This design was run with a modified .lib file in place of the original IHP SG13G2 PDK's. Gate delays, capacitances and power were changed (see the excerpt below), so these are not the results of the original IHP SG13G2. The PDK's .lef, .gds and wire RC files are unchanged.

### src/rtl/keypad_pkg.sv
// Shared types and the key legend for the 4x4 matrix keypad scanner.
package keypad_pkg;

  // What one full scan frame saw across all 16 switches
  typedef enum logic [1:0] {
    RES_NONE   = 2'd0,
    RES_SINGLE = 2'd1,
    RES_MULTI  = 2'd2
  } res_kind_e;

  // code is kept at 0 unless kind is RES_SINGLE, so whole-struct compares are meaningful
  typedef struct packed {
    res_kind_e  kind;
    logic [3:0] code;
  } frame_res_t;

  typedef enum logic {
    ST_RELEASED = 1'b0,
    ST_PRESSED  = 1'b1
  } key_state_e;

  // Printed legend of the Pmod KYPD: row-major, row 3 reads 0 F E D
  function automatic logic [3:0] key_legend(input logic [1:0] row, input logic [1:0] col);
    logic [3:0] code;
    case ({row, col})
      4'h0: code = 4'h1;  4'h1: code = 4'h2;  4'h2: code = 4'h3;  4'h3: code = 4'hA;
      4'h4: code = 4'h4;  4'h5: code = 4'h5;  4'h6: code = 4'h6;  4'h7: code = 4'hB;
      4'h8: code = 4'h7;  4'h9: code = 4'h8;  4'hA: code = 4'h9;  4'hB: code = 4'hC;
      4'hC: code = 4'h0;  4'hD: code = 4'hF;  4'hE: code = 4'hE;  4'hF: code = 4'hD;
      default: code = 4'h0;
    endcase
    return code;
  endfunction

endpackage

### src/rtl/key_sync.sv
// Two-flop synchronizer for the pulled-up row sense lines; idles high (no key).
module key_sync (
  input  logic       clk,
  input  logic       rst_n,
  input  logic [3:0] d,
  output logic [3:0] q
);

  logic [3:0] meta;

  // Double-register raw rows into the clk domain
  always_ff @(posedge clk or negedge rst_n) begin
    if (!rst_n) begin
      meta <= 4'hF;
      q    <= 4'hF;
    end else begin
      meta <= d;
      q    <= meta;
    end
  end

endmodule

### src/rtl/keypad_scanner.sv
// 4x4 keypad scanner: column ring, per-frame closure tally, frame debounce,
// press/release FSM and a valid/ack key output with sticky overrun.
module keypad_scanner
  import keypad_pkg::*;
#(
  parameter int SCAN_DIV     = 20000,
  parameter int DEBOUNCE_CNT = 4
) (
  input  logic       clk,
  input  logic       rst_n,
  output logic [3:0] col_n,
  input  logic [3:0] row_n,
  output logic [3:0] key_code,
  output logic       key_valid,
  input  logic       key_ack,
  output logic       key_held,
  output logic       overrun
);

  localparam int DW = $clog2(SCAN_DIV);
  localparam int SW = $clog2(DEBOUNCE_CNT + 1);
  localparam logic [DW-1:0] DWELL_LAST = DW'(SCAN_DIV - 1);
  localparam logic [SW-1:0] STAB_MAX   = SW'(DEBOUNCE_CNT);

  logic [DW-1:0] dwell;
  logic [1:0]    col;
  logic [3:0]    row_s;
  logic          sample, frame_end;

  logic [1:0]    acc_n;      // closures so far this frame, saturating at 2
  logic [3:0]    acc_code;   // code of the first closure seen this frame
  logic [2:0]    col_hits;
  logic [3:0]    col_code;
  logic [2:0]    tot;
  frame_res_t    fres;

  frame_res_t    prev, prev_nxt;
  logic [SW-1:0] stab, stab_nxt;
  logic          stable;
  key_state_e    state;

  key_sync u_sync (
    .clk   (clk),
    .rst_n (rst_n),
    .d     (row_n),
    .q     (row_s)
  );

  assign sample    = (dwell == DWELL_LAST);
  assign frame_end = sample && (col == 2'd3);

  // Dwell counter and one-cold column ring; advance after the sampling cycle
  always_ff @(posedge clk or negedge rst_n) begin
    if (!rst_n) begin
      dwell <= '0;
      col   <= 2'd0;
      col_n <= 4'b1110;
    end else if (sample) begin
      dwell <= '0;
      col   <= col + 2'd1;
      col_n <= {col_n[2:0], col_n[3]};
    end else begin
      dwell <= dwell + DW'(1);
    end
  end

  // Closures in the current column and the running frame result including them
  always_comb begin
    col_hits = 3'd0;
    col_code = 4'h0;
    for (int r = 0; r < 4; r++) begin
      if (!row_s[r]) begin
        if (col_hits == 3'd0) col_code = key_legend(2'(r), col);
        col_hits = col_hits + 3'd1;
      end
    end
    tot  = {1'b0, acc_n} + col_hits;
    fres = '{kind: RES_NONE, code: 4'h0};
    if (tot == 3'd1)
      fres = '{kind: RES_SINGLE, code: (acc_n == 2'd1) ? acc_code : col_code};
    else if (tot >= 3'd2)
      fres = '{kind: RES_MULTI, code: 4'h0};
  end

  // Frame accumulator: fold each column sample in, clear at frame end
  always_ff @(posedge clk or negedge rst_n) begin
    if (!rst_n) begin
      acc_n    <= 2'd0;
      acc_code <= 4'h0;
    end else if (frame_end) begin
      acc_n    <= 2'd0;
      acc_code <= 4'h0;
    end else if (sample) begin
      acc_n <= (tot >= 3'd2) ? 2'd2 : tot[1:0];
      if (acc_n == 2'd0 && col_hits != 3'd0) acc_code <= col_code;
    end
  end

  // Stability count over frames; MULTI frames leave everything untouched
  always_comb begin
    stab_nxt = stab;
    prev_nxt = prev;
    if (frame_end && fres.kind != RES_MULTI) begin
      if (fres == prev) begin
        stab_nxt = (stab == STAB_MAX) ? stab : stab + SW'(1);
      end else begin
        stab_nxt = SW'(1);
        prev_nxt = fres;
      end
    end
    stable = frame_end && (fres.kind != RES_MULTI) && (stab_nxt == STAB_MAX);
  end

  // Debounce state registers
  always_ff @(posedge clk or negedge rst_n) begin
    if (!rst_n) begin
      stab <= '0;
      prev <= '{kind: RES_NONE, code: 4'h0};
    end else begin
      stab <= stab_nxt;
      prev <= prev_nxt;
    end
  end

  // Press/release FSM with the key handshake; a press during a pending key is an overrun
  // unless that key is being acked on the same edge
  always_ff @(posedge clk or negedge rst_n) begin
    if (!rst_n) begin
      state     <= ST_RELEASED;
      key_held  <= 1'b0;
      key_valid <= 1'b0;
      key_code  <= 4'h0;
      overrun   <= 1'b0;
    end else begin
      if (key_valid && key_ack) key_valid <= 1'b0;
      case (state)
        ST_RELEASED: begin
          if (stable && fres.kind == RES_SINGLE) begin
            state    <= ST_PRESSED;
            key_held <= 1'b1;
            if (!key_valid || key_ack) begin
              key_code  <= fres.code;
              key_valid <= 1'b1;
            end else begin
              overrun <= 1'b1;
            end
          end
        end
        ST_PRESSED: begin
          if (stable && fres.kind == RES_NONE) begin
            state    <= ST_RELEASED;
            key_held <= 1'b0;
          end
        end
        default: state <= ST_RELEASED;
      endcase
    end
  end

endmodule

### config.mk
export PLATFORM = ihp-sg13g2
export DESIGN_NAME = keypad_scanner
export DESIGN_NICKNAME = d
export VERILOG_FILES = /design/src/rtl/keypad_pkg.sv /design/src/rtl/key_sync.sv /design/src/rtl/keypad_scanner.sv
export SDC_FILE = /design/constraint.sdc
export NUM_CORES = 1
export LEC_CHECK = 0
export BUFFER_PORTS_ARGS = -buffer_cell sg13g2_buf_2
export CAP_MARGIN = 10
export CORE_ASPECT_RATIO = 1.4
export CORE_MARGIN = 20
export CORE_UTILIZATION = 30
export DETAILED_ROUTE_END_ITERATION = 8
export GPL_ROUTABILITY_DRIVEN = 1
export GPL_TIMING_DRIVEN = 0
export LIB_FILES = /design/modified/sg13g2_stdcell_typ_1p20V_25C.lib
export SETUP_SLACK_MARGIN = 0.2
export SLEW_MARGIN = 40
export SYNTH_ARGS = -nofsm -noshare
export SYNTH_HDL_FRONTEND = slang
export SYNTH_SLANG_ARGS = --single-unit
### constraint.sdc
create_clock -name clk -period 7.3 [get_ports clk]
set_input_delay 0.73 -clock clk [delete_from_list [all_inputs] [get_ports clk]]
set_output_delay 0.73 -clock clk [all_outputs]
set_load 0.01 [all_outputs]
### ihp-sg13g2_excerpts/config.mk
# From ihp-sg13g2/config.mk (excerpt)
# A value set with ?= is a default, which the design's own settings replace.
export DONT_USE_CELLS += \
sg13g2_lgcp_1 \
sg13g2_sighold \
sg13g2_slgcp_1 \
sg13g2_dfrbp_2
export MIN_ROUTING_LAYER    ?= Metal2
export MAX_ROUTING_LAYER    ?= Metal5
### ihp-sg13g2_excerpts/tech.lef
# From ihp-sg13g2/lef/sg13g2_tech.lef (excerpt)
LAYER Metal2
  TYPE ROUTING ;
  DIRECTION VERTICAL ;
  PITCH 0.48 ;
  WIDTH 0.20 ;
END Metal2
LAYER Metal3
  TYPE ROUTING ;
  DIRECTION HORIZONTAL ;
  PITCH 0.42 ;
  WIDTH 0.20 ;
END Metal3
LAYER Metal4
  TYPE ROUTING ;
  DIRECTION VERTICAL ;
  PITCH 0.48 ;
  WIDTH 0.20 ;
END Metal4
LAYER Metal5
  TYPE ROUTING ;
  DIRECTION HORIZONTAL ;
  PITCH 0.42 ;
  WIDTH 0.20 ;
END Metal5
# From ihp-sg13g2/lef/sg13g2_stdcell.lef (excerpt)
SITE CoreSite
  CLASS CORE ;
  SIZE 0.48 BY 3.78 ;
END CoreSite
### ihp-sg13g2_excerpts/setRC.tcl
# From ihp-sg13g2/setRC.tcl (excerpt)
# Resistance in kohm and capacitance in pF, per um of wire. Final timing uses extracted values instead.
set_layer_rc -layer Metal2 -resistance 2.53519E-03 -capacitance 1.69121E-04
set_layer_rc -layer Metal3 -resistance 1.54329E-03 -capacitance 1.82832E-04
set_layer_rc -layer Metal4 -resistance 6.31424E-04 -capacitance 1.66454E-04
set_layer_rc -layer Metal5 -resistance 6.84051E-04 -capacitance 8.57431E-05
set_wire_rc -signal -resistance 2.07259E-03 -capacitance 1.73072E-04
set_wire_rc -clock -resistance 2.48603E-03 -capacitance 1.44812E-04
### ihp-sg13g2_excerpts/modified/cells.lib
/* Modified .lib (not the original IHP SG13G2 values) */
/* An excerpt, not the whole library; the values are the modified ones that the flow read. It holds,
   for a selection of cell families, the type with the most instances after synthesis of run 1. It
   also covers part of the worst setup path after synthesis of run 1. Some of that path's arcs have
   their delay table, with only the index points near the path's slews and loads. Where several
   tables fit an arc's edges, the slowest sets its delay; tables that set no delay on this path are
   left out. Further tables are examples, with their first few index points only. Other cells,
   attributes and tables are omitted. */
/* /design/modified/sg13g2_stdcell_typ_1p20V_25C.lib (modified) */
library (sg13g2_stdcell_typ_1p20V_25C) {
  delay_model : table_lookup;
  capacitive_load_unit (1,pf);
  leakage_power_unit : "1pW";
  time_unit : "1ns";
  voltage_unit : "1V";
  input_threshold_pct_fall : 50;
  input_threshold_pct_rise : 50;
  nom_voltage : 1.2;
  output_threshold_pct_fall : 50;
  output_threshold_pct_rise : 50;
  slew_lower_threshold_pct_fall : 20;
  slew_lower_threshold_pct_rise : 20;
  slew_upper_threshold_pct_fall : 80;
  slew_upper_threshold_pct_rise : 80;
  power_lut_template (POWER_7x7ds1) {
    variable_1 : input_transition_time;
    variable_2 : total_output_net_capacitance;
  }
  lu_table_template (TIMING_DELAY_7x7ds1) {
    variable_1 : input_net_transition;
    variable_2 : total_output_net_capacitance;
  }
  power_lut_template (passive_POWER_7x1ds1) {
    variable_1 : input_transition_time;
  }
  cell (sg13g2_a221oi_1) {
    area : 14.5152;
    cell_leakage_power : 115.235;
    pin (Y) {
      direction : "output";
      function : "!((A1*A2)+(B1*B2)+C1)";
      timing () {
        related_pin : "A1";
        timing_sense : negative_unate;
        timing_type : combinational;
        when : "(A2 * B1 * !B2 * !C1)";
        cell_rise (TIMING_DELAY_7x7ds1) {
          index_1 ("0.0966, 0.174");
          index_2 ("0.001, 0.0234, 0.039");
          values ( \
            "0.263517, 0.65871, 0.92764", \
            "0.301881, 0.703468, 0.97297" \
          );
        }
      }
    }
    pin (A1) {
      direction : "input";
      capacitance : 0.00296655;
      rise_capacitance : 0.00294125;
      fall_capacitance : 0.00299185;
    }
    pin (A2) {
      direction : "input";
      capacitance : 0.00300247;
      rise_capacitance : 0.00305076;
      fall_capacitance : 0.00295419;
    }
    pin (B1) {
      direction : "input";
      capacitance : 0.00292453;
      rise_capacitance : 0.00291621;
      fall_capacitance : 0.00293285;
    }
    pin (B2) {
      direction : "input";
      capacitance : 0.00302059;
      rise_capacitance : 0.00308525;
      fall_capacitance : 0.00295594;
    }
    pin (C1) {
      direction : "input";
      capacitance : 0.0028559;
      rise_capacitance : 0.00293337;
      fall_capacitance : 0.00277843;
    }
  }
  cell (sg13g2_and2_1) {
    area : 9.072;
    cell_leakage_power : 70.1811;
    pin (X) {
      direction : "output";
      function : "(A*B)";
    }
    pin (A) {
      direction : "input";
      capacitance : 0.00284767;
      rise_capacitance : 0.00284969;
      fall_capacitance : 0.00284563;
    }
    pin (B) {
      direction : "input";
      capacitance : 0.00284045;
      rise_capacitance : 0.00290024;
      fall_capacitance : 0.00278067;
    }
  }
  cell (sg13g2_and4_2) {
    area : 16.3296;
    pin (X) {
      direction : "output";
      function : "(A*B*C*D)";
      timing () {
        related_pin : "A";
        timing_sense : positive_unate;
        timing_type : combinational;
        cell_rise (TIMING_DELAY_7x7ds1) {
          index_1 ("0.0966, 0.174, 0.3294");
          index_2 ("0.001, 0.0468");
          values ( \
            "0.207329, 0.326002", \
            "0.240998, 0.360581", \
            "0.293867, 0.416852" \
          );
        }
      }
    }
    pin (A) {
      direction : "input";
      capacitance : 0.00265851;
      rise_capacitance : 0.00264874;
      fall_capacitance : 0.00266829;
    }
    pin (B) {
      direction : "input";
      capacitance : 0.00279169;
      rise_capacitance : 0.00283553;
      fall_capacitance : 0.00274786;
    }
    pin (C) {
      direction : "input";
      capacitance : 0.00278924;
      rise_capacitance : 0.00284344;
      fall_capacitance : 0.00273503;
    }
    pin (D) {
      direction : "input";
      capacitance : 0.00279675;
      rise_capacitance : 0.0028615;
      fall_capacitance : 0.002732;
    }
  }
  cell (sg13g2_buf_1) {
    area : 7.2576;
    cell_leakage_power : 78.3251;
    pin (X) {
      direction : "output";
      function : "A";
    }
    pin (A) {
      direction : "input";
      capacitance : 0.00235393;
      rise_capacitance : 0.00238444;
      fall_capacitance : 0.00232341;
    }
  }
  cell (sg13g2_buf_2) {
    area : 9.072;
    pin (X) {
      direction : "output";
      function : "A";
      timing () {
        related_pin : "A";
        timing_sense : positive_unate;
        timing_type : combinational;
        cell_rise (TIMING_DELAY_7x7ds1) {
          index_1 ("0.174, 0.3294");
          index_2 ("0.001, 0.0468, 0.078");
          values ( \
            "0.144812, 0.234228, 0.288082", \
            "0.187934, 0.282552, 0.335529" \
          );
        }
      }
    }
    pin (A) {
      direction : "input";
      capacitance : 0.00272403;
      rise_capacitance : 0.00276952;
      fall_capacitance : 0.00267854;
    }
  }
  cell (sg13g2_dfrbpq_1) {
    area : 48.9888;
    cell_leakage_power : 413.518;
    pin (Q) {
      direction : "output";
      function : "IQ";
      timing () {
        related_pin : "CLK";
        timing_sense : non_unate;
        timing_type : rising_edge;
        cell_rise (TIMING_DELAY_7x7ds1) {
          index_1 ("0.0186, 0.0966, 0.174");
          index_2 ("0.001, 0.0234, 0.039, 0.0648");
          values ( \
            "0.182885, 0.259221, 0.3099, 0.393988", \
            "0.226843, 0.303851, 0.354667, 0.438336", \
            "0.256876, 0.333742, 0.384545, 0.468201" \
          );
        }
      }
    }
    pin (CLK) {
      direction : "input";
      capacitance : 0.00296356;
      rise_capacitance : 0.0031772;
      fall_capacitance : 0.0027143;
      internal_power () {
        rise_power (passive_POWER_7x1ds1) {
          index_1 ("0.0186, 0.0966, 0.174");
          values ( \
            "0.00596527, 0.00575667, 0.00577093" \
          );
        }
      }
    }
    pin (D) {
      direction : "input";
      capacitance : 0.00151899;
      rise_capacitance : 0.0015082;
      fall_capacitance : 0.0015298;
    }
    pin (RESET_B) {
      direction : "input";
      capacitance : 0.00544273;
      rise_capacitance : 0.00545335;
      fall_capacitance : 0.00543387;
    }
    ff (IQ,IQN) {
      clear : "RESET_B'";
      clocked_on : "CLK";
      next_state : "D";
    }
  }
  cell (sg13g2_inv_1) {
    area : 5.4432;
    cell_leakage_power : 63.6332;
    pin (Y) {
      direction : "output";
      function : "!(A)";
      timing () {
        related_pin : "A";
        timing_sense : negative_unate;
        timing_type : combinational;
        cell_rise (TIMING_DELAY_7x7ds1) {
          index_1 ("0.0186, 0.0966, 0.174");
          index_2 ("0.001, 0.0234");
          values ( \
            "0.0281736, 0.116309", \
            "0.0545718, 0.174509", \
            "0.0677592, 0.220611" \
          );
        }
      }
    }
    pin (A) {
      direction : "input";
      capacitance : 0.00252336;
      rise_capacitance : 0.0025689;
      fall_capacitance : 0.00247782;
    }
  }
  cell (sg13g2_mux2_1) {
    area : 18.144;
    cell_leakage_power : 174.901;
    pin (X) {
      direction : "output";
      function : "(!S*A0)+(S*A1)";
      timing () {
        related_pin : "S";
        timing_sense : positive_unate;
        timing_type : combinational;
        when : "(!A0 * A1)";
        cell_fall (TIMING_DELAY_7x7ds1) {
          index_1 ("0.3294, 0.6408");
          index_2 ("0.001, 0.0234");
          values ( \
            "0.287743, 0.392566", \
            "0.358594, 0.473081" \
          );
        }
      }
    }
    pin (A0) {
      direction : "input";
      capacitance : 0.00261372;
      rise_capacitance : 0.00265363;
      fall_capacitance : 0.0025738;
    }
    pin (A1) {
      direction : "input";
      capacitance : 0.00271153;
      rise_capacitance : 0.00275129;
      fall_capacitance : 0.00267178;
    }
    pin (S) {
      direction : "input";
      capacitance : 0.00474729;
      rise_capacitance : 0.00479079;
      fall_capacitance : 0.00470379;
    }
  }
  cell (sg13g2_nand2_1) {
    area : 7.2576;
    cell_leakage_power : 72.3086;
    pin (Y) {
      direction : "output";
      function : "!(A*B)";
    }
    pin (A) {
      direction : "input";
      capacitance : 0.00279935;
      rise_capacitance : 0.00283981;
      fall_capacitance : 0.00275889;
    }
    pin (B) {
      direction : "input";
      capacitance : 0.00288878;
      rise_capacitance : 0.00300315;
      fall_capacitance : 0.00277439;
    }
  }
  cell (sg13g2_nand2b_1) {
    area : 9.072;
    pin (Y) {
      direction : "output";
      function : "!(!A_N*B)";
      timing () {
        related_pin : "B";
        timing_sense : negative_unate;
        timing_type : combinational;
        cell_fall (TIMING_DELAY_7x7ds1) {
          index_1 ("0.0186, 0.0966");
          index_2 ("0.001, 0.0234");
          values ( \
            "0.0696539, 0.243811", \
            "0.112551, 0.309057" \
          );
        }
      }
    }
    pin (A_N) {
      direction : "input";
      capacitance : 0.00217491;
      rise_capacitance : 0.00220394;
      fall_capacitance : 0.00214589;
    }
    pin (B) {
      direction : "input";
      capacitance : 0.00293461;
      rise_capacitance : 0.0030494;
      fall_capacitance : 0.00281983;
    }
  }
  cell (sg13g2_nor2_1) {
    area : 7.2576;
    cell_leakage_power : 46.4372;
    pin (Y) {
      direction : "output";
      function : "!(A+B)";
      timing () {
        related_pin : "A";
        timing_sense : negative_unate;
        timing_type : combinational;
        cell_rise (TIMING_DELAY_7x7ds1) {
          index_1 ("0.0186, 0.0966, 0.174");
          index_2 ("0.001, 0.0234");
          values ( \
            "0.0478206, 0.197125", \
            "0.0747961, 0.232606", \
            "0.0894535, 0.263563" \
          );
        }
      }
    }
    pin (A) {
      direction : "input";
      capacitance : 0.00297987;
      rise_capacitance : 0.00295194;
      fall_capacitance : 0.0030078;
    }
    pin (B) {
      direction : "input";
      capacitance : 0.00286068;
      rise_capacitance : 0.00293291;
      fall_capacitance : 0.00278843;
    }
  }
  cell (sg13g2_o21ai_1) {
    area : 9.072;
    cell_leakage_power : 82.316;
    pin (Y) {
      direction : "output";
      function : "!((A1+A2)*B1)";
      timing () {
        related_pin : "A1";
        timing_sense : negative_unate;
        timing_type : combinational;
        cell_fall (TIMING_DELAY_7x7ds1) {
          index_1 ("0.0966, 0.174");
          index_2 ("0.001, 0.0234");
          values ( \
            "0.102497, 0.247177", \
            "0.12584, 0.288817" \
          );
        }
      }
      internal_power () {
        related_pin : "B1";
        rise_power (POWER_7x7ds1) {
          index_1 ("0.0186, 0.0966, 0.174");
          index_2 ("0.001, 0.0234, 0.039");
          values ( \
            "0.00115651, 0.00150723, 0.00150202", \
            "0.00105178, 0.00134604, 0.00137266", \
            "0.00115304, 0.00124726, 0.00134038" \
          );
        }
      }
    }
    pin (A1) {
      direction : "input";
      capacitance : 0.00340527;
      rise_capacitance : 0.00349882;
      fall_capacitance : 0.00331171;
    }
    pin (A2) {
      direction : "input";
      capacitance : 0.00337401;
      rise_capacitance : 0.00356282;
      fall_capacitance : 0.0031852;
    }
    pin (B1) {
      direction : "input";
      capacitance : 0.00324173;
      rise_capacitance : 0.00333262;
      fall_capacitance : 0.00315084;
    }
  }
  cell (sg13g2_or2_1) {
    area : 9.072;
    cell_leakage_power : 83.8734;
    pin (X) {
      direction : "output";
      function : "(A+B)";
      timing () {
        related_pin : "A";
        timing_sense : positive_unate;
        timing_type : combinational;
        cell_rise (TIMING_DELAY_7x7ds1) {
          index_1 ("0.0186, 0.0966, 0.174");
          index_2 ("0.001, 0.0234");
          values ( \
            "0.0715857, 0.155373", \
            "0.118784, 0.203236", \
            "0.149221, 0.234777" \
          );
        }
      }
    }
    pin (A) {
      direction : "input";
      capacitance : 0.00219719;
      rise_capacitance : 0.00218878;
      fall_capacitance : 0.00220559;
    }
    pin (B) {
      direction : "input";
      capacitance : 0.00204444;
      rise_capacitance : 0.00209057;
      fall_capacitance : 0.00199829;
    }
  }
  cell (sg13g2_xnor2_1) {
    area : 14.5152;
    cell_leakage_power : 95.4358;
    pin (Y) {
      direction : "output";
      function : "!(A^B)";
      timing () {
        related_pin : "B";
        timing_sense : positive_unate;
        timing_type : combinational;
        when : "A";
        cell_rise (TIMING_DELAY_7x7ds1) {
          index_1 ("0.0966, 0.174");
          index_2 ("0.001, 0.0234");
          values ( \
            "0.114377, 0.192275", \
            "0.138714, 0.217631" \
          );
        }
      }
      internal_power () {
        related_pin : "B";
        rise_power (POWER_7x7ds1) {
          index_1 ("0.0186, 0.0966");
          index_2 ("0.001, 0.0234, 0.039");
          values ( \
            "0.00540917, 0.00538669, 0.00526397", \
            "0.00517988, 0.00528708, 0.00526103" \
          );
        }
      }
    }
    pin (A) {
      direction : "input";
      capacitance : 0.00601532;
      rise_capacitance : 0.00605083;
      fall_capacitance : 0.0059798;
    }
    pin (B) {
      direction : "input";
      capacitance : 0.00544449;
      rise_capacitance : 0.00546728;
      fall_capacitance : 0.0054217;
    }
  }
}
Results with the modified .lib:
# The excerpt's cells in the synthesized netlist of run 1
# lib_cell count total_area_um2
set synth_cell_usage {}
lappend synth_cell_usage {dfrbpq_1 52 2547.4}
lappend synth_cell_usage {nand2_1 26 188.7}
lappend synth_cell_usage {o21ai_1 22 199.6}
lappend synth_cell_usage {inv_1 22 119.8}
lappend synth_cell_usage {nor2_1 18 130.6}
lappend synth_cell_usage {xnor2_1 14 203.2}
lappend synth_cell_usage {mux2_1 10 181.4}
lappend synth_cell_usage {a221oi_1 9 130.6}
lappend synth_cell_usage {nand2b_1 8 72.6}
lappend synth_cell_usage {and2_1 6 54.4}
lappend synth_cell_usage {or2_1 6 54.4}
lappend synth_cell_usage {buf_1 5 36.3}
lappend synth_cell_usage {and4_2 1 16.3}
lappend synth_cell_usage {buf_2 1 9.1}
lappend synth_cell_usage {{types not in the excerpt (19)} 67 885.4}
lappend synth_cell_usage {total 267 4829.9}

# Cell delays on the worst setup path before layout of run 1
# OpenSTA, ideal clock, no wires.
dict set report synth_path_start {
  kind {register to register}
  launch_clk_at_ns 0.0000
}
# lib_cell pins edge_in_out input_transition_ns load_pF arc_delay_ns t_out_ns
set synth_arcs {}
lappend synth_arcs {dfrbpq_1 {CLK to Q} {rise to rise} 0.0000 0.0327 0.2787 0.2787}
lappend synth_arcs {xnor2_1 {B to Y} {rise to rise} 0.1642 0.0030 0.1428 0.4216}
lappend synth_arcs {nand2b_1 {B to Y} {rise to fall} 0.0910 0.0058 0.1508 0.5724}
lappend synth_arcs {a221oi_1 {A1 to Y} {fall to rise} 0.0999 0.0050 0.3367 0.9091}
lappend synth_arcs {buf_2 {A to X} {rise to rise} 0.2610 0.0325 0.2324 1.1415}
lappend synth_arcs {o21ai_1 {A1 to Y} {rise to fall} 0.1006 0.0030 0.1164 1.2579}
lappend synth_arcs {a221oi_1 {B2 to Y} {fall to rise} 0.0980 0.0055 0.3447 1.6026}
lappend synth_arcs {and4_2 {A to X} {rise to rise} 0.2736 0.0137 0.3086 1.9112}
lappend synth_arcs {nand4_1 {A to Y} {rise to fall} 0.0823 0.0188 0.4150 2.3262}
lappend synth_arcs {mux2_1 {S to X} {fall to fall} 0.4404 0.0015 0.3156 2.6418}
dict set report synth_path_end {
  arrival_ns 2.6418
  required_time_ns 7.1455
  slack_ns 4.5037
}

Results with the modified .lib:
==> results of run 1 <==
[metrics by stage]
stage / power, uW / util / setup WS [ps]
6_report: 369 / 0.339 / 3590
5_1_grt: 388 / 0.339 / 3250
4_1_cts: 375 / 0.339 / 3530
3_5_place_dp: 230 / 0.323 / 3550
3_3_place_gp: 228 / 0.316 / 3890
2_1_floorplan: 221 / - / 4500
[cell usage after synthesis, types with 3 or more instances]
cell type,count
a21o_1,4
a21oi_1,8
a221oi_1,9
and2_1,6
and3_1,5
buf_1,5
buf_16,3
dfrbpq_1,52
inv_1,22
mux2_1,10
nand2_1,26
nand2b_1,8
nand3_1,8
nand4_1,3
nor2_1,18
nor2b_1,6
nor3_1,5
nor4_1,6
o21ai_1,22
or2_1,6
xnor2_1,14
xor2_1,6
[worst paths after layout]
check                                    start           to  slack, ps  cells past startpoint
worst max-delay path               u_sync.q[3]  key_code[1]       3590                     12
worst min-delay path            u_sync.meta[3]  u_sync.q[3]        230                      0
worst max register to register     u_sync.q[3]  key_code[1]       3590                     12
worst min register to register  u_sync.meta[3]  u_sync.q[3]        230                      0
max in group asynchronous                rst_n     dwell[1]       5610                      4
min in group asynchronous                rst_n  u_sync.q[1]        900                      2
[state kept, by name, summed over array words and instances, names as in the netlist]
register / flops
state: 1
acc_n: 2
col_n: 4
key_code: 4
key_held: 1
dwell: 15
prev: 6
u_sync.q: 4
acc_code: 4
stab: 3
key_valid: 1
u_sync.meta: 4
col: 2
overrun: 1
[kinds of logic after synthesis]
group                     count (synthesis)
AOI/OAI and AO/OA                        44
xor gates and xnor gates                 20
buffers and inverters                    33
DFF                                      52
muxes                                    11
and+or+nand+nor                         107
[area by class of cell]
class                           instances  area, sq um
Clock buffer                           13          249
Multi-Input combinational cell        182         1930
Timing Repair Buffer                   33          270
Inverter                               22          120
Sequential cell                        52         2550
Buffer                                 11          229
Fill cell                            1031        10400
[per-layer routing]
layer   vias to the layer above  global-route usage  share of wire  wire length, microns
Metal1                     1047                   -              -                     -
Metal2                      903               0.100           0.55                  4140
Metal3                       17              0.0610           0.43                  3240
Metal4                        0                   0          0.011                    85
Metal5                        -                   0              0                     0
[power by group]
part | total [uW] | internal [uW] | switching [uW]
Sequential | 208 | 207 | 0.932
Clock | 142 | 69.6 | 71.6
Combinational | 19.6 | 6.73 | 12.9
Total | 369 | 283 | 85.4
==> results.cfg, run 1 <==
[status]
status = complete, no violations

[placed_design]
hpwl_microns = 5760
dp_cells = 300
place_congestion = 0.486
portBuffers = 17
dpl-instance-area_sq_um = 5100

[floorplanning]
initial_core_util = 0.306
die_area_sq_um = 28000
die_y_microns = 190
core_area_sq_um = 15800
fp.dieW_microns = 147
std_cell_rows = 39
ioPinCount = 18
tap_cells = 0

[clock_network]
path_clk_slew_ps = 40
insertion_delay_ps = 230
cts_setup_buffers = 0
cts_resized = 0
cts_tree = done
clkSinkCount = 52
clock_path_buffers = 2
cts-buffers-inserted = 9
root_buffer = buf_8
htreeDepth = 3
ctsHoldBuffers = 0

[layout]
syn2layout_area_growth_pct = 10.7
layout-drive-gt1-share = 0.128
design_area_sq_um = 5350
layout_commonest_cell = dfrbpq_1
final_net_count = 318
antenna_cells = 0
final_cell_mix = dfrbpq_1 (52), nand2_1 (26), inv_1 (22), o21ai_1 (22), buf_2 (22)
stdcell_count = 313

[sta]
maxSlewHeadroom = 0.760
worst_slew_pin_slew_ps = 602
hold_violations = 0
period_share = 0.508
finalSetupViolCount = 0
fmax_ghz = 0.270
setup_tns_ps = 0
holdWs_ps = 230
drv_slew = 0
drv_fanout = 0
min_period_ps = 3710
fin_skew_ps = 4.15
rsz0062_at_grt = no

[route]
vias = 1967
drt-vias-per-instance = 6.28
drc_errors = 0
routed_wl_microns = 7470
drt-initial-drc-count = 73
wl_per_cell_microns = 23.9
firstDrtPassIters = 4
final_antenna_net_count = 0

[synth]
synth-compound-area-share = 0.0962
synth_comb_area_leader = simple AND/OR/NAND/NOR gates
yosysWarnings = 1
synth_cells = 267
synth_xor_area_frac = 0.0601
synth.largest_area_cell = dfrbpq_1
ys_types = 33
syn_nets = 274
ys_ff_latch = 52
ys_top_cells_by_area = dfrbpq_1 (53%), xnor2_1 (4.2%), o21ai_1 (4.1%)
avgSynthCellArea_sq_um = 18.1
ys_seq_area_frac = 0.527
syn-cell-area_sq_um = 4830
yosys.area_share.simple = 0.202
muxShareOfSynthArea = 0.0417
synth_ff_type = dfrbpq_1
yosysTopAreaCellShare = 0.527

[critical_path]
critPathLaunchType = flip-flop
cp.buffers_inverters = 4
cp_max_fo = 8
arrival_ps = 3790
crit_chain = buf_16, buf_1, o21ai_1, and3_1, a221oi_1, buf_2, buf_1, o21ai_1, a221oi_1, and4_2, nand4_1, mux2_1
crit_family = compound AO/OA/AOI/OAI gates
max_stage_delay_ps = 560
crit_path_end_kind = flip-flop
path_class = reg -> reg
critPathRequiredTime_ps = 7380
cpMaxStageDelayCell = nand4_1

[global_routing]
grt_pass1_vias = 2049
antenna_found_initial = 0
grt_first_pass_wirelength_microns = 12300
grt_max_degree = 9
grt_overflow = 0
grt_usage = 0.0391

[pwr]
cellPowerDensity_nw_per_um2 = 69.0
vdd_drop_max_mv = 1.48
p_leak_uw = 0.420

[run]
cap_violations = 0

[hold_path]
hp-class = reg -> reg
Power figures use the tool's default switching activity.
==> run 2, diff against run 1 <==
==> constraint.sdc (replaced) <==
create_clock -name clk -period 3.3 [get_ports clk]
set_input_delay 0.33 -clock clk [delete_from_list [all_inputs] [get_ports clk]]
set_output_delay 0.33 -clock clk [all_outputs]
set_load 0.01 [all_outputs]
Results with the modified .lib:
==> run 2 against run 1 <==
Worst hold slack hardly changed. Sequential power is 120% higher. Flip-flop and latch count stayed put. Sequential share of layout area is 3.4 points lower. Register-to-register slack worse by 3400 ps. Critical path depth is 4 higher. Fmax is 20% higher. Clock skew hardly changed. Routed wire length is 8.5% higher. Non-clock buffer count is 41 higher. Cell count is 13% higher. Critical endpoint is now key_held. Largest power group unchanged. Core utilization is 2.7 points higher.
==> results.cfg, run 2 (same netlist as run 1, synthesis figures left out) <==
[clock_network]
htreeDepth = 3
cts-buffers-inserted = 9
path_clk_slew_ps = 40
root_buffer = buf_8
ctsHoldBuffers = 0
clkSinkCount = 52
cts_tree = done
insertion_delay_ps = 230
clock_path_buffers = 2

[global_routing]
antenna_found_initial = 0
grt_max_degree = 9
grt_overflow = 0
grt_usage = 0.0409
grt_pass1_vias = 2132
grt_first_pass_wirelength_microns = 12900

[pwr]
vdd_drop_max_mv = 3.73
p_leak_uw = 0.409
p_total_uw = 827
cellPowerDensity_nw_per_um2 = 143

[sta]
hold_violations = 0
rsz0062_at_grt = yes
fin_skew_ps = 4.16
period_share = 0.940
worst_slew_pin_slew_ps = 424
drv_fanout = 0
fmax_ghz = 0.322
setup_tns_ps = 0
layout_setup_ws_ps = 198
maxSlewHeadroom = 0.831
drv_slew = 0
min_period_ps = 3100
finalSetupViolCount = 0

[critical_path]
path_class = reg -> reg
critPathLaunchType = flip-flop
cp_max_fo = 5
cpMaxStageDelayCell = a221oi_1
worstReg2RegStart = u_sync.q[0]
crit_path_end_kind = flip-flop
max_stage_delay_ps = 380
cpMostUsedCell = buf_1
critPathRequiredTime_ps = 3380
arrival_ps = 3180
rr_endpoint = key_held
crit_chain = buf_8, buf_16, buf_2, or4_1, a221oi_1, buf_1, buf_1, o21ai_1, a221oi_1, buf_1, buf_1, buf_1, nand4_1, buf_2, mux2_1, nand2b_1
reg2regPathDepth = 16
reg2reg_slack_ps = 200

[route]
drt-initial-drc-count = 98
route.metal4.wl_microns = 368
drt-vias-per-instance = 6.08
drt-metal2-wl_microns = 4410
vias = 2151
routed_wl_microns = 8100
wl_per_cell_microns = 22.9
final_antenna_net_count = 0
drc_errors = 0
routed-wl-metal3_microns = 3320
firstDrtPassIters = 4

[placed_design]
hpwl_microns = 5760
place_congestion = 0.486
portBuffers = 17
place_ws_ps = -451

[floorplanning]
die_y_microns = 190
initial_core_util = 0.306
core_area_sq_um = 15800
tap_cells = 0
die_area_sq_um = 28000
ioPinCount = 18
fp.dieW_microns = 147
std_cell_rows = 39

[layout]
antenna_cells = 0
layout_commonest_cell = dfrbpq_1
utilization = 0.366
largest-register = dwell
layout-drive-gt1-share = 0.164
final_cell_mix = dfrbpq_1 (50), buf_1 (49), buf_2 (30), nand2_1 (25)
final_net_count = 359
top_regs = dwell (15), prev (6)
largest_register_ff_count = 15
syn2layout_area_growth_pct = 19.5

[status]
status = complete, no violations

[run]
cap_violations = 0

[hold_path]
hp-class = reg -> reg
holdPathEnd = u_sync.q[3]
min_delay_path_depth = 0
min_from = u_sync.meta[3]
-- run 2: cell count changes in the layout (fill, tap and decap cells not counted), moves of 2 or more --
cell / change
dfrbpq_2: +2
buf_1: +28
buf_2: +8
dfrbpq_1: -2
buf_8: +3
-- run 2: how the worst max path moves through the flow --
stage,from,cells after the start,endpoint,slack (ps)
4_1_cts,u_sync.q[0],11,key_code[2],200
3_3_place_gp,u_sync.q[2],9,key_code[2],-110
6_report,u_sync.q[0],16,key_held,200
2_1_floorplan,u_sync.q[2],9,key_code[1],500
3_5_place_dp,u_sync.q[1],12,key_code[2],-450
5_1_grt,u_sync.q[0],16,key_held,30
-- run 2: layer usage --
metal,vias to the layer above,track usage,share of wire
Metal2,966,0.107,0.54
Metal1,1132,-,-
Metal5,-,0,0
Metal3,53,0.0619,0.41
Metal4,0,0,0.045
-- run 2: what timing repair did --
action,4_1_cts,5_1_grt
setup buffers,28,13
pin swaps,8,12
resized for setup,5,19
endpoints found under the setup margin,12,15
-- run 2: final cells by class --
cell class	count	area (sq um)
Clock buffer	13	249
Inverter	22	120
Fill cell	1009	10000
Multi-Input combinational cell	182	1950
Timing Repair Buffer	74	677
Buffer	11	229
Sequential cell	52	2550
-- run 2: worst max-delay path, delay by kind of cell (launching register included) --
kind,cells,cell delay [ps]
muxes,1,200
DFF,1,230
and+or+nand+nor,3,590
AOI/OAI and AO/OA,3,780
buffers and inverters,9,1130
-- run 2: where the power goes --
part	internal, uW	switching (uW)	total [uW]
Sequential	458	1.97	460
Combinational	21.0	31.7	52.8
Clock	154	161	315
Total	633	194	827
-- run 2: through the flow --
stage	hold slack [ps]	cell area (sq um)	instances
finish	230	5770	354
global route	220	5770	354
CTS	222	5570	341
detailed placement	217	5100	300
global placement	217	4980	284
floorplan	216	4830	267
==> run 3, diff against run 2 <==
--- a/config.mk
+++ b/config.mk
@@ -14,7 +14,8 @@
 export GPL_ROUTABILITY_DRIVEN = 1
 export GPL_TIMING_DRIVEN = 0
 export LIB_FILES = /design/modified/sg13g2_stdcell_typ_1p20V_25C.lib
-export SETUP_SLACK_MARGIN = 0.2
+export SETUP_SLACK_MARGIN = 0.3
+export SKIP_LAST_GASP = 1
 export SLEW_MARGIN = 40
 export SYNTH_ARGS = -nofsm -noshare
 export SYNTH_HDL_FRONTEND = slang
Results with the modified .lib:
==> run 3 against run 2 <==
Non-clock buffer count increased by 15. Critical path depth rose by 8. Clock skew is essentially flat. Sequential share of layout area shrank 0.88 points. Core utilization up 0.77 points. Design area up 2.1%. Routed wire length grew 5.2%. First-iteration DRC count rose by 8.2%. Worst hold slack improved by 0.88 ps. Worst setup slack got worse by 120 ps. Clock power about the same. Critical endpoint is now prev[3].
==> results.cfg, run 3 (same netlist as run 1, synthesis figures left out) <==
[clock_network]
insertion_delay_ps = 230
clkSinkCount = 52
clock_path_buffers = 2
cts_tree = done
ctsHoldBuffers = 0
htreeDepth = 3
path_clk_slew_ps = 40
root_buffer = buf_8
cts-buffers-inserted = 9

[route]
final_antenna_net_count = 0
drt-vias-per-instance = 6.12
vias = 2260
drt-initial-drc-count = 106
routed_wl_microns = 8530
wl_per_cell_microns = 23.1
firstDrtPassIters = 4
drc_errors = 0

[sta]
hold_violations = 0
finalSetupViolCount = 0
fin_skew_ps = 3.79
layout_setup_ws_ps = 72.9
period_share = 0.978
worst_slew_pin_slew_ps = 418
min_period_ps = 3230
rsz0062_at_grt = yes
maxSlewHeadroom = 0.833
drv_fanout = 0
drv_slew = 0
setup_tns_ps = 0
fmax_ghz = 0.310

[critical_path]
cp.buffers_inverters = 20
crit_chain = buf_8, buf_16, buf_2, or4_1, a221oi_1, buf_1, buf_2, buf_2, buf_1, buf_1, buf_1, buf_1, buf_2, buf_1, buf_1, buf_2, buf_1, buf_1, buf_1, buf_1, buf_2, buf_8, nor2_2, mux2_1
path_class = reg -> reg
critPathRequiredTime_ps = 3390
critPathLaunchType = flip-flop
cpMaxStageDelayCell = a221oi_1
crit_family = buffers and inverters
max_stage_delay_ps = 390
arrival_ps = 3310
cpMostUsedCell = buf_1
crit_path_end_kind = flip-flop
cp_max_fo = 5

[global_routing]
grt_pass1_vias = 2224
grt_max_degree = 9
grt_usage = 0.0428
antenna_found_initial = 0
grt_first_pass_wirelength_microns = 13600
grt_overflow = 0

[run]
cap_violations = 0

[floorplanning]
fp.dieW_microns = 147
tap_cells = 0
ioPinCount = 18
die_area_sq_um = 28000
std_cell_rows = 39
die_y_microns = 190
initial_core_util = 0.306
core_area_sq_um = 15800

[pwr]
cellPowerDensity_nw_per_um2 = 141
vdd_drop_max_mv = 3.33
p_leak_uw = 0.406

[layout]
final_cell_mix = buf_1 (60), dfrbpq_1 (49), buf_2 (34), nand2_1 (25)
antenna_cells = 0
syn2layout_area_growth_pct = 22.1
layout_commonest_cell = buf_1
final_net_count = 374
largest-register = dwell
top_regs = dwell (15), prev (6)
layout-drive-gt1-share = 0.173
largest_register_ff_count = 15
fillers = 995

[placed_design]
hpwl_microns = 5760
portBuffers = 17
place_ws_ps = -451
place_congestion = 0.486

[hold_path]
hp-class = reg -> reg

[status]
status = complete, no violations
[run 3: cell types whose count changed in the layout (fill, tap and decap cells not counted)]
cell | previous run | this run
buf_1 | 49 | 60
buf_2 | 30 | 34
dfrbpq_1 | 50 | 49
dfrbpq_2 | 2 | 3
nor2b_1 | 6 | 5
nor2b_2 | 0 | 1
[run 3: metal layers]
metal / up-vias / global-route usage / wire length (microns)
Metal5: - / 0 / 0
Metal4: 0 / 0 / 644
Metal3: 86 / 0.0631 / 3410
Metal2: 1016 / 0.114 / 4470
Metal1: 1158 / - / -
[run 3: power breakdown]
group / internal (uW) / switching (uW)
clock: 154 / 160
sequential: 458 / 2.00
combinational: 22.9 / 33.4
[run 3: through the flow]
step	area (sq um)	utilization	std cells	power [uW]	hold slack, ps
2_1_floorplan	4830	-	267	489	216
3_3_place_gp	4980	0.316	284	504	217
3_5_place_dp	5100	0.323	300	508	217
4_1_cts	5700	0.361	356	835	222
5_1_grt	5890	0.374	369	872	219
6_report	5890	0.374	369	830	231
[run 3: worst paths after layout]
path	cells past startpoint	to	startpoint	slack, ps
max reg2reg	24	prev[3]	u_sync.q[0]	70
min	0	u_sync.q[0]	u_sync.meta[0]	230
max in group asynchronous	4	dwell[1]	rst_n	2010
max	24	prev[3]	u_sync.q[0]	70
min reg2reg	0	u_sync.q[0]	u_sync.meta[0]	230
min in group asynchronous	2	u_sync.q[1]	rst_n	510
[run 3: layout make-up]
| cell class | count | area [sq um] | area share |
|---|---|---|---|
| clock buffers | 13 | 249 | 0.0422 |
| inverters | 22 | 120 | 0.0203 |
| plain buffers | 11 | 229 | 0.0388 |
| flip-flops and latches | 52 | 2550 | 0.433 |
| multi-input cells | 182 | 1950 | 0.331 |
| repair buffers | 89 | 793 | 0.135 |
[run 3: timing repair]
item / CTS / global route
endpoints found under the hold margin: 0 / 0
pin swaps: 12 / 7
resized for setup: 9 / 20
setup buffers: 43 / 13
endpoints found under the setup margin: 13 / 15
